**config.mk**
```make
export PLATFORM = ihp-sg13g2
export DESIGN_NAME = serial_add_sequencer
export DESIGN_NICKNAME = d
export VERILOG_FILES = /design/src/rtl/serial_add_pkg.sv /design/src/rtl/half_adder_dataflow.sv /design/src/rtl/serial_add_sequencer.sv
export SDC_FILE = /design/constraint.sdc
export NUM_CORES = 1
export LEC_CHECK = 0
export BUFFER_PORTS_ARGS = -buffer_cell sg13g2_buf_2
export CAP_MARGIN = 20
export CORE_UTILIZATION = 39
export DETAILED_ROUTE_END_ITERATION = 12
export PLACE_DENSITY = 0.59
export SLEW_MARGIN = 20
export SYNTH_ARGS = -nofsm -noshare
export SYNTH_HDL_FRONTEND = slang
export SYNTH_SLANG_ARGS = --single-unit
```
**constraint.sdc**
```tcl
create_clock -name clk -period 1.14 [get_ports clk]
set_clock_uncertainty 0.05 [all_clocks]
set_input_delay 0 -clock clk [delete_from_list [all_inputs] [get_ports clk]]
set_output_delay 0 -clock clk [all_outputs]
set_load 0.01 [all_outputs]
```
**src/rtl/serial_add_pkg.sv**
```systemverilog
// Shared types for the bit-serial adder sequencer.
// State encoding and counter sizing helper.
package serial_add_pkg;

  typedef enum logic [1:0] {
    IDLE,
    PASS1,
    PASS2,
    DONE
  } state_t;

  localparam int DEF_WIDTH = 8;

  function automatic int cnt_width(input int w);
    return (w > 1) ? $clog2(w) : 1;
  endfunction

endpackage

```
**src/rtl/half_adder_dataflow.sv**
```systemverilog
// Dataflow half-adder cell.
// Sole arithmetic element of the serial adder.
module half_adder_dataflow (
  input  logic x,
  input  logic y,
  output logic s,
  output logic c
);

  assign s = x ^ y;
  assign c = x & y;

endmodule

```
**src/rtl/serial_add_sequencer.sv**
```systemverilog
// Bit-serial ripple adder time-sharing one half-adder.
// Two half-adder passes per bit, valid/ready on both sides.
module serial_add_sequencer #(
  parameter int WIDTH = 8
) (
  input  logic             clk,
  input  logic             rst,
  input  logic             in_valid,
  output logic             in_ready,
  input  logic [WIDTH-1:0] a,
  input  logic [WIDTH-1:0] b,
  input  logic             cin,
  output logic             out_valid,
  input  logic             out_ready,
  output logic [WIDTH-1:0] sum,
  output logic             cout,
  output logic             busy
);

  import serial_add_pkg::*;

  localparam int CW = cnt_width(WIDTH);

  state_t state;
  state_t state_n;

  logic [CW-1:0]    cnt;
  logic [WIDTH-1:0] a_sr;
  logic [WIDTH-1:0] b_sr;
  logic [WIDTH-1:0] sum_sr;
  logic [WIDTH-1:0] sum_nx;
  logic             c;
  logic             s1;
  logic             c1;
  logic             ha_x;
  logic             ha_y;
  logic             ha_s;
  logic             ha_c;
  logic             last;

  assign last = (cnt == CW'(WIDTH - 1));

  half_adder_dataflow u_ha (
    .x (ha_x),
    .y (ha_y),
    .s (ha_s),
    .c (ha_c)
  );

  // Pass 1 adds the operand bits; pass 2 folds in the running carry.
  always_comb begin
    ha_x = a_sr[0];
    ha_y = b_sr[0];
    if (state == PASS2) begin
      ha_x = s1;
      ha_y = c;
    end
  end

  generate
    if (WIDTH == 1) begin : g_w1
      assign sum_nx = ha_s;
    end else begin : g_wn
      assign sum_nx = {ha_s, sum_sr[WIDTH-1:1]};
    end
  endgenerate

  always_ff @(posedge clk) begin
    if (rst) state <= IDLE;
    else     state <= state_n;
  end

  always_comb begin
    state_n = state;
    unique case (state)
      IDLE:    if (in_valid) state_n = PASS1;
      PASS1:   state_n = PASS2;
      PASS2:   state_n = last ? DONE : PASS1;
      DONE:    if (out_ready) state_n = IDLE;
      default: state_n = IDLE;
    endcase
  end

  always_ff @(posedge clk) begin
    if (rst) begin
      cnt    <= '0;
      a_sr   <= '0;
      b_sr   <= '0;
      sum_sr <= '0;
      c      <= 1'b0;
      s1     <= 1'b0;
      c1     <= 1'b0;
    end else begin
      unique case (state)
        IDLE: begin
          if (in_valid) begin
            a_sr <= a;
            b_sr <= b;
            c    <= cin;
            cnt  <= '0;
          end
        end
        PASS1: begin
          s1 <= ha_s;
          c1 <= ha_c;
        end
        PASS2: begin
          sum_sr <= sum_nx;
          c      <= c1 | ha_c;
          a_sr   <= a_sr >> 1;
          b_sr   <= b_sr >> 1;
          if (!last) cnt <= cnt + CW'(1);
        end
        DONE: ;
        default: ;
      endcase
    end
  end

  assign in_ready  = (state == IDLE) && !rst;
  assign out_valid = (state == DONE);
  assign busy      = (state != IDLE);
  assign sum       = sum_sr;
  assign cout      = c;

endmodule

```
# Word level (Yosys, flattened, before mapping)

Cells that the tools add are included.

Bits in registers: 32
Latch bits: 0
RAM bits: 0
Memory bits (read-only): 0
Input bits: 21
Output and inout bits: 12
Word-level logic and storage cells: 42
Memories: 0

Add/subtract/negate cells: 1
Multiply operators: 0
Div/mod/pow operators: 0
Magnitude comparators: 0
Equality and inequality tests: 7
Shifts and indexed selects: 0
Multiplexer cells: 15
Bitwise operators: 3
Reduce and logical (&&, ||, !) cells: 8

Operators by type and width:

| cell                | count |
|---|---|
| $pmux 8 s2          | 2 |
| $mux 8              | 2 |
| $pmux 2 s4          | 1 |
| $mux 2              | 3 |
| $mux 3              | 2 |
| $pmux 3 s2          | 1 |
| $eq 2x2->1 const B  | 2 |
| $ne 2x2->1 const B  | 2 |
| $reduce_and 2->1    | 2 |
| $reduce_bool 2->1   | 2 |
| $add 3x1->3 const B | 1 |
| $eq 3x3->1 const B  | 1 |
| $mux 1              | 3 |
| $reduce_and 3->1    | 1 |
| $eq 2x1->1 const B  | 1 |
| $logic_not 2->1     | 1 |
| $ne 2x1->1 const B  | 1 |
| $pmux 1 s2          | 1 |
| $and 1x1->1         | 1 |
| $logic_and 1x1->1   | 1 |
| $logic_not 1->1     | 1 |
| $or 1x1->1          | 1 |
| $xor 1x1->1         | 1 |

# Depth between registers and ports, before layout

Gate-level depths: netlist of the first run.

Depth in word-level cells: 5
Gate-level depth with buffers: 5
Mapped depth without buffers: 3

# Hierarchy

Synthesis of the first run repeated with hierarchy kept, for this count alone.

Cell total of the unflattened synthesis: 180
Area, all modules: 3373.0 µm²

By module, submodules not included:

| module               | times used | cells an instance | area each (µm²) | sequential area each (µm²) |
|---|---|---|---|---|
| serial_add_sequencer | 1          | 178               | 3349.4          | 1567.6 |
| half_adder_dataflow  | 1          | 2                 | 23.6            | 0.0 |

# Worst setup path before layout of the first run

Ideal clock, no wire load.

Path type: register to register
From: register state[1]
To: register a_sr[3]
Library setup time: 0.138 ns
Arrival time: 0.681 ns
Required time: 0.952 ns
Slack: 0.272 ns
Stages on the path, launching flop included: 6
Buffers on the path: 2
Clock period less this slack: 0.868 ns
Path through: dfrbpq_1 or2_1 buf_8 nand2_2 buf_4 a221oi_1

Cells in the longest elaborated chain, start to end: 3
Elaborated cells between the ends (all ways): 6
Classes of those cells: 2 x eq/ne; 1 x mux; 3 x reduce/logical

Ends and longest elaborated chain:

| what                                                             | line                        | source |
|---|---|---|
| start: declaration                                               | serial_add_sequencer.sv:24  | `state_t state;` |
| start signal: assignment                                         | serial_add_sequencer.sv:70  | `else state <= state_n;` |
| $eq 2x2->1 / $logic_not 2->1 (equally long branches)             | serial_add_sequencer.sv:94  | `unique case (state)` |
| $reduce_bool 2->1 (no line) / $ne 2x2->1 (equally long branches) | n/a                         |  |
| $reduce_and 2->1 (no line)                                       | n/a                         |  |
| end signal: assignment                                           | serial_add_sequencer.sv:110 | `a_sr <= a_sr >> 1;` |
| end: declaration                                                 | serial_add_sequencer.sv:28  | `logic [WIDTH-1:0] a_sr;` |

Parallel ways exist; a longest one is shown, timed or not.
A chain may end at the register's enable or synchronous reset.

# Final worst setup path of the first run

From: register state[1]
To: register b_sr[4]

Cells in the longest elaborated chain, start to end: 3
Elaborated cells between the ends (all ways): 6
Classes of those cells: 2 x eq/ne; 1 x mux; 3 x reduce/logical

Ends and longest elaborated chain:

| what                                                             | line                        | source |
|---|---|---|
| $eq 2x2->1 / $logic_not 2->1 (equally long branches)             | serial_add_sequencer.sv:94  |  |
| $reduce_bool 2->1 (no line) / $ne 2x2->1 (equally long branches) | n/a                         |  |
| $reduce_and 2->1 (no line)                                       | n/a                         |  |
| end signal: assignment                                           | serial_add_sequencer.sv:111 | `b_sr <= b_sr >> 1;` |
| end: declaration                                                 | serial_add_sequencer.sv:29  | `logic [WIDTH-1:0] b_sr;` |

Parallel ways exist; a longest one is shown, timed or not.

==> impl_results.md, run 1 <==
* Crit-path max cell delay at between 200 and 250 ps
* # H-tree levels at 3
* Element type at the critical path end: flip-flop
* Initial antenna violation count at 0
* Die Span Y at about 120 µm
* Final hold viol count at 0
* CP arrival at 1030 ps
* CP Launch Type: flip-flop
* Status: finished clean
* Pins over their fanout limit at 0
* Total power at ~2.4 mW
* Vias in the first global route at roughly 1,600
* DP Cell Count at 263
* Min-delay src: cin
* Rel. slew slack at 0.931
* Post-synthesis sequential area ratio at 0.504
* DRT Pass-1 Iters at 4
* Layout cell share with drive strength beyond 1 at 0.175
* Critical setup path kind: flip-flop to flip-flop
* Initial Util at 0.403
* DR iter-0 viols at 111
* Hold Path End: cout$_SDFFE_PP0P_
* Port bufs at 32
* Total Routing Usage GR at 0.0539
* Die Wd at approximately 120 µm
* CTS sink count at 32
* Largest net degree at the start of global routing at 9
* TritonCTS clock tree: done
* GP Congestion at 0.490
* Synth warnings at 1
* Antenna cell count at 0
* Top delay family on crit path: simple AND/OR/NAND/NOR gates
* WP data required at 1160 ps
* Reg-to-Reg End: b_sr[4]$_SDFFE_PP0P_
* Routed WL at slightly below 6 mm
* Final cell count without fillers at ~290
* Slew Limit Fails at 0
* Clock power share at 0.221
* Placed cell area at between 3000 and 4000 µm²
* Average cell area after synthesis at about 16 µm²
* Power Internal at just over 2 mW
* Clock transition at path regs at around 40 ps
* DR WL/cell at between 15 and 20 µm
* TNS Setup at 0 ps
* Cell area after layout at just over 4000 µm²
* Switch share at 0.168
* CTS Buffer Depth at 2
* Worst-path cell chain: or2_1, nand2_2, buf_4, a221oi_1
* Die Area at between 15,000 and 20,000 µm²
* Leak at ~240 nW
* Vias per cell at between 5 and 6
* Critical path's slowest cell: dfrbpq_1
* Worst-case reg-to-reg path depth at 4
* RSZ-0062 raised after global routing: false
* Clk Latency, worst-skew pair at between 200 and 250 ps
* Hold Path Class: primary input to flip-flop
* Synth-to-Final Area Change at 32.5%
* Combinational power share at 0.115
* MaxCap Viol Count at 0
* Hold path depth at 4
* Cell area power density at between 500 and 600 nW/µm²
* Reg-to-reg startpoint: state[1]$_SDFFE_PP0P_
* Minimum clock period at 1000 ps
* Peak Freq at ~1000 MHz
* Detailed Place HPWL at roughly 4.5 mm
* Final setup fails at 0
* Yosys reg bits at 32
* Std-Cell Core Area at around 7700 µm²
* Post-Syn Instances at 190
* Synth unique cells at 28
* Final Cycle Share at 0.878
* Final net count at about 310
* IO Pins at 33
* R2R Setup Slk at 140 ps
* Tap cell count at 0
* Max FO, Critical Path at 7
* VDD IR max at 0.00825 V
* Vias post-DR at 1,531
* NetSw at about 0.41 mW
* Global-route wire length before repair at around 9.5 mm
* Clock Tree Root: buf_4
* Mapped Area at slightly above 3000 µm²
* CTS buffer count at 9
* CP bufs+invs at 1
* Total grt overflow at 0
* Final ANT Viol Nets at 0
* Worst Max-Slew Pin Slew at 172 ps
* # DRC at 0
* Std-Cell Rows at 23
* Final core occ at 0.533
* Sequential power share at 0.664
layout by cell type (no fill, tap or decap), types with 2 or more instances in the layout:
cell	n
nand2b_1	4
dfrbpq_1	32
nand4_1	2
and2_1	2
a21o_1	3
nand3_1	4
buf_1	18
buf_4	10
a21oi_1	15
and3_1	14
nor3_1	2
dlygate4sd3_1	19
nand2_1	30
o21ai_1	3
buf_2	38
nor2_1	6
nand3b_1	14
inv_1	18
a221oi_1	16
tiehi	32
layer usage:
layer | wire length (µm) | track usage | vias to the layer above
Metal5 | 0 | 0 | -
Metal4 | 84 | 0 | 0
Metal3 | 2450 | 0.0821 | 14
Metal2 | 3230 | 0.141 | 662
Metal1 | - | - | 855
worst reg2reg max path: cells and delay by family, from the launching register on:
kind / cells / stage delay, ps
AOI/OAI and AO/OA: 1 / 160
and+or+nand+nor: 2 / 310
DFF: 1 / 210
buffers and inverters: 1 / 130
sequential cells by signal, summed over array words and instances, names as in the netlist:
signal / count
sum: 8
cnt: 3
a_sr: 8
state: 2
cout: 1
b_sr: 8
c1: 1
s1: 1
repair_timing:
item | CTS | global route
hold buffers | 19 | 0
endpoints found under the hold margin | 21 | 0
setup endpoints to repair | 0 | 1
gates resized for setup | 0 | 1
setup buffers | 0 | 0
worst max-delay path by stage:
| stage | slack, ps | end | from | cells past startpoint |
|---|---|---|---|---|
| after detailed placement | 120 | b_sr[5]$_SDFFE_PP0P_ | state[1]$_SDFFE_PP0P_ | 4 |
| after CTS | 80 | in_ready | state[0]$_SDFFE_PP0P_ | 6 |
| final | 140 | b_sr[4]$_SDFFE_PP0P_ | state[1]$_SDFFE_PP0P_ | 4 |
| after floorplan | 270 | a_sr[3]$_SDFFE_PP0P_ | state[1]$_SDFFE_PP0P_ | 5 |
| after global routing | 20 | a_sr[2]$_SDFFE_PP0P_ | state[1]$_SDFFE_PP0P_ | 5 |
| after global placement | 170 | b_sr[0]$_SDFFE_PP0P_ | state[1]$_SDFFE_PP0P_ | 4 |
Yosys cell counts:
library cell  number  area [µm²]
nor3_1             2        18.1
o21ai_1            3        27.2
nand3_1            4        36.3
and4_1             1        14.5
nand3b_1          14         178
buf_1              6        43.5
nor4_1             1        10.9
tiehi              1        7.26
nand2_2            1        10.9
a21o_1             3        38.1
and2_1             2        18.1
nor2b_2            1        12.7
xnor2_1            1        14.5
nand2_1           30         218
inv_1             18        98.0
or2_1              1        9.07
nand4_1            2        21.8
dfrbpq_1          32        1570
nand2b_1           4        36.3
a221oi_1          16         232
a21oi_1           15         136
nor2b_1            1        9.07
and3_1            14         178
buf_4              2        29.0
buf_2              6        54.4
nor2_1             7        50.8
xor2_1             1        14.5
buf_8              1        23.6
power groups by stage:
stage / registers (mW) / clock network, mW / logic, mW
after global routing: 1.63 / 0.609 / 0.312
final: 1.62 / 0.540 / 0.280
after global placement: 1.64 / 0 / 0.238
after detailed placement: 1.64 / 0 / 0.239
after CTS: 1.62 / 0.562 / 0.280
after floorplan: 1.63 / 0 / 0.168
logic make-up (layout without fill, tap and decap cells):
group / after synthesis / count (layout) / synth area share
and+or+nand+nor: 85 / 85 / 0.264
AOI/OAI and AO/OA: 37 / 37 / 0.140
buffers and inverters: 33 / 103 / 0.0800
DFF: 32 / 32 / 0.504
xor gates and xnor gates: 2 / 2 / 0.00934
other: 1 / 32 / 0.00234
stage by stage:
step | hold WS [ps] | worst slack [ps]
6_report | 30.7 | 139
5_1_grt | 33.1 | 20.8
4_1_cts | 21.0 | 78.5
3_5_place_dp | 112 | 119
3_3_place_gp | 126 | 170
2_1_floorplan | 36.6 | 272
final cells by class:
class,instances,area [µm²]
Fill cell,455,3600
Sequential cell,32,1570
Multi-Input combinational cell,124,1290
Timing Repair Buffer,76,800
Tie cell,32,232
Clock buffer,9,131
Inverter,18,98.0
Power figures use the tool's default switching activity.
==> run 2: changes to the inputs <==
--- a/config.mk
+++ b/config.mk
@@ -10,6 +10,7 @@
 export CORE_UTILIZATION = 39
 export DETAILED_ROUTE_END_ITERATION = 12
 export PLACE_DENSITY = 0.59
+export SETUP_SLACK_MARGIN = 0.2
 export SLEW_MARGIN = 20
 export SYNTH_ARGS = -nofsm -noshare
 export SYNTH_HDL_FRONTEND = slang
==> impl_results.md, run 2 (synthesis gave the netlist of run 1 again) <==
* Initial antenna violation count at 0
* Dpl ws at about 120 ps
* Initial Util at 0.403
* CP arrival at 940 ps
* Worst-path cell chain: buf_4, buf_1, nand3b_1, and3_1, a221oi_1
* Layout cell share with drive strength beyond 1 at 0.243
* Std-Cell Rows at 23
* GP Congestion at around 0.5
* Clk Latency, worst-skew pair at 220 ps
* Most frequent cells in the layout: 41 x buf_2, 32 x tiehi, 30 x nand2_1, 30 x dfrbpq_1, 19 x dlygate4sd3_1
* Minimum clock period at slightly above 900 ps
* Total Routing Usage GR at 0.0539
* CP bufs+invs at 2
* Largest net degree at the start of global routing at 9
* Crit-path max cell delay at 210 ps
* Rel. slew slack at 0.932
* Status: finished clean
* VDD IR max at slightly below 0.004 V
* Top delay family on crit path: flip-flops
* Port bufs at 32
* CTS sink count at 32
* Std-Cell Core Area at between 7000 and 8000 µm²
* MaxCap Viol Count at 0
* Synth-to-Final Area Change at 39.6%
* Vias per cell at ~5.3
* Pins over their fanout limit at 0
* Peak Freq at around 1100 MHz
* DRT Pass-1 Iters at 4
* Cell area after layout at roughly 4300 µm²
* Cell area power density at between 500 and 600 nW/µm²
* Global-route wire length before repair at 9.48 mm
* TNS Setup at 0 ps
* CTS Buffer Depth at 2
* Detailed Place HPWL at around 4.5 mm
* Final ANT Viol Nets at 0
* PnR worst setup slack at between 200 and 250 ps
* Vias post-DR at 1,580
* IO Pins at 33
* # H-tree levels at 3
* Total power at 2.49 mW
* Slew Limit Fails at 0
* Commonest non-fill, non-tap cell in the layout: buf_2
* Critical path's slowest cell: dfrbpq_2
* TritonCTS clock tree: done
* Total grt overflow at 0
* Final Cycle Share at 0.802
* Routed WL at roughly 5.9 mm
* Placed cell area at 3670 µm²
* Die Area at approximately 15,000 µm²
* DR iter-0 viols at ~130
* Final hold viol count at 0
* Max FO, Critical Path at 8
* Clock transition at path regs at about 40 ps
* Tap cell count at 0
* Hold Path Class: primary input to flip-flop
* Antenna cell count at 0
* # DRC at 0
* FILL cells at 435
* DR WL/cell at between 15 and 20 µm
* Element type at the critical path end: flip-flop
* Leak at ~240 nW
* Final core occ at 0.562
* Worst Max-Slew Pin Slew at 169 ps
* Die Span Y at between 100 and 150 µm
* RSZ-0062 raised after global routing: true
* Vias in the first global route at about 1,700
* Final net count at between 300 and 400
* Final setup fails at 0
* WP data required at about 1200 ps
* Clock Tree Root: buf_4
* Critical setup path kind: flip-flop to flip-flop
* CTS buffer count at 9
* CP Launch Type: flip-flop
* Die Wd at ~120 µm
## run 2: worst min-delay path: cells and delay by family
family	cells	cell delay, ps
AOI/OAI and AO/OA	1	110
and+or+nand+nor	2	90
buffers and inverters	1	60
## run 2: repair_timing
| item | 4_1_cts | 5_1_grt |
|---|---|---|
| resized for setup | 11 | 22 |
| endpoints found under the setup margin | 28 | 31 |
| setup buffers | 5 | 4 |
| pin swaps | 3 | 8 |
| hold buffers | 19 | 0 |
| hold endpoints to repair | 21 | 0 |
## run 2: cell type report
class | count | area, µm² | area share
sequential | 32 | 1570 | 0.362
multi-input combinational | 124 | 1310 | 0.301
inverter | 18 | 102 | 0.0234
clock buffer | 9 | 131 | 0.0301
timing repair buffer | 85 | 996 | 0.230
tie | 32 | 232 | 0.0535
## run 2: path summary, 6_finish.rpt
path | cells past startpoint | slack (ps) | startpoint | to
max | 5 | 230 | state[0]$_SDFFE_PP0P_ | b_sr[4]$_SDFFE_PP0P_
min | 4 | 30 | cin | cout$_SDFFE_PP0P_
max reg2reg | 5 | 230 | state[0]$_SDFFE_PP0P_ | b_sr[4]$_SDFFE_PP0P_
min reg2reg | 2 | 250 | sum[0]$_SDFFE_PP0P_ | sum[0]$_SDFFE_PP0P_
## run 2: stage by stage
step / hold slack, ps / cells
floorplan: 36.6 / 221
CTS: 21.0 / 296
detailed placement: 112 / 263
finish: 30.1 / 300
global route: 33.1 / 300
global placement: 126 / 263
## run 2: power breakdown
group	internal [mW]	switching [mW]
clock	0.288	0.253
sequential	1.60	0.0286
combinational	0.183	0.139
total	2.07	0.421
## run 2: layer usage
metal | up-vias | track usage | wire length [µm]
Metal2 | 697 | 0.139 | 3330
Metal3 | 12 | 0.0835 | 2520
Metal4 | 0 | 0 | 44
Metal5 | - | 0 | 0
Metal1 | 871 | - | -
==> run 3: changes to the inputs <==
==> constraint.sdc (replaced) <==
create_clock -name clk -period 0.92 [get_ports clk]
set_clock_uncertainty 0.05 [all_clocks]
set_input_delay 0 -clock clk [delete_from_list [all_inputs] [get_ports clk]]
set_output_delay 0 -clock clk [all_outputs]
set_load 0.01 [all_outputs]
==> impl_results.md, run 3 (synthesis gave the netlist of run 1 again) <==
* CP Launch Type: flip-flop
* WP data required at about 950 ps
* Antenna cell count at 0
* Peak Freq at approximately 1100 MHz
* MaxCap Viol Count at 0
* Final net count at 320
* DRT Pass-1 Iters at 4
* DR WL/cell at 20.2 µm
* Layout cell share with drive strength beyond 1 at 0.347
* Die Span Y at about 120 µm
* GP Congestion at approximately 0.48
* Leak at 221 nW
* Vias in the first global route at 1,696
* Final Cycle Share at 0.984
* Final setup fails at 0
* DR iter-0 viols at a little under 80
* Initial antenna violation count at 0
* Initial Util at 0.403
* Critical setup path kind: flip-flop to flip-flop
* Vias post-DR at ~1,600
* Status: finished clean
* RSZ-0062 raised after global routing: true
* Final cell count without fillers at 303
* TritonCTS clock tree: done
* Final hold viol count at 0
* Slew Limit Fails at 0
* Port bufs at 32
* Die Area at approximately 15,000 µm²
* CTS sink count at 32
* CTS Buffer Depth at 2
* Placed cell area at 3750 µm²
* Synth-to-Final Area Change at 47.8%
* Clock Tree Root: buf_4
* Std-Cell Rows at 23
* Commonest non-fill, non-tap cell in the layout: buf_2
* Clk Latency, worst-skew pair at around 220 ps
* Largest net degree at the start of global routing at 9
* Hold slack at about 29 ps
* Vias per cell at ~5.2
* # DRC at 0
* Element type at the critical path end: flip-flop
* Std-Cell Core Area at about 7700 µm²
* Global-route wire length before repair at between 9 and 10 mm
* Clock transition at path regs at roughly 40 ps
* DP Cell Count at ~260
* Minimum clock period at around 900 ps
* Cell area after layout at about 4600 µm²
* Total grt overflow at 0
* Hold Path Class: primary input to flip-flop
* Rel. slew slack at 0.929
* VDD IR max at around 0.0053 V
* Cell area power density at approximately 700 nW/µm²
* Total Routing Usage GR at 0.0551
* Tap cell count at 0
* Most frequent cells in the layout: 40 x buf_2, 32 x tiehi, 30 x dfrbpq_1
* Final ANT Viol Nets at 0
* Max FO, Critical Path at 6
* Pins over their fanout limit at 0
* Die Wd at 124 µm
* IO Pins at 33
* Worst Max-Slew Pin Slew at between 150 and 200 ps
* Routed WL at 6.12 mm
* # H-tree levels at 3
* Detailed Place HPWL at around 4.3 mm
* CTS buffer count at 9
* CP arrival at between 900 and 1000 ps
## run 3: cell types whose count changed in the layout (fill, tap and decap cells not counted), moves of 2 or more
| cell | before | now |
|---|---|---|
| nor2_2 | 2 | 6 |
| a21oi_2 | 0 | 7 |
| a21oi_1 | 15 | 8 |
| buf_1 | 13 | 11 |
| nand2_2 | 1 | 13 |
| buf_8 | 5 | 13 |
| nor2_1 | 5 | 1 |
| nand2_1 | 30 | 18 |
| buf_4 | 16 | 14 |
## run 3: stage by stage
| stage | util | TNS, ps | worst slack [ps] | total power, mW |
|---|---|---|---|---|
| floorplan | - | 0 | 83.4 | 2.25 |
| global placement | 0.486 | 0 | 27.2 | 2.34 |
| detailed placement | 0.486 | -20.6 | -8.39 | 2.35 |
| CTS | 0.564 | 0 | 18.0 | 3.22 |
| global route | 0.595 | -378 | -47.5 | 3.37 |
| finish | 0.595 | 0 | 15.0 | 3.24 |
## run 3: path summary, 6_finish.rpt
check                                            from  cells past startpoint                    to  slack (ps)
worst max-delay path            state[1]$_SDFFE_PP0P_                      4  a_sr[4]$_SDFFE_PP0P_          20
worst min-delay path                              rst                      3     cout$_SDFFE_PP0P_          30
worst max register to register  state[1]$_SDFFE_PP0P_                      4  a_sr[4]$_SDFFE_PP0P_          20
worst min register to register    sum[0]$_SDFFE_PP0P_                      2   sum[0]$_SDFFE_PP0P_         250
## run 3: repair_timing
item | CTS | global route
hold endpoints to repair | 21 | 0
gates resized for setup | 16 | 44
hold buffers | 19 | 0
setup endpoints to repair | 35 | 35
setup buffers | 6 | 1
pin swaps | 5 | 17
## run 3: layout make-up
type | instances | area (µm²)
repair buffers | 82 | 1090
fillers | 446 | 3130
tie cells | 32 | 232
inverters | 18 | 102
clock buffers | 15 | 174
flip-flops and latches | 32 | 1570
multi-input cells | 124 | 1430
## run 3: critical path: stages (launching register included)
cell	delay, ps
dfrbpq_2	220
or2_2	130
nand2_2	100
buf_8	110
a221oi_1	150
## run 3: routing by layer
metal / routed length [µm] / up-vias / global-route usage / part of all wire
Metal5: 5 / - / 0 / 0.00082
Metal4: 77 / 4 / 0 / 0.013
Metal3: 2660 / 10 / 0.0878 / 0.43
Metal2: 3380 / 680 / 0.139 / 0.55
Metal1: - / 875 / - / -
## run 3: power by group
part / switching, mW / total [mW] / internal [mW]
sequential: 0.0381 / 2.01 / 1.98
clock: 0.350 / 0.781 / 0.431
combinational: 0.182 / 0.440 / 0.258
total: 0.570 / 3.24 / 2.67
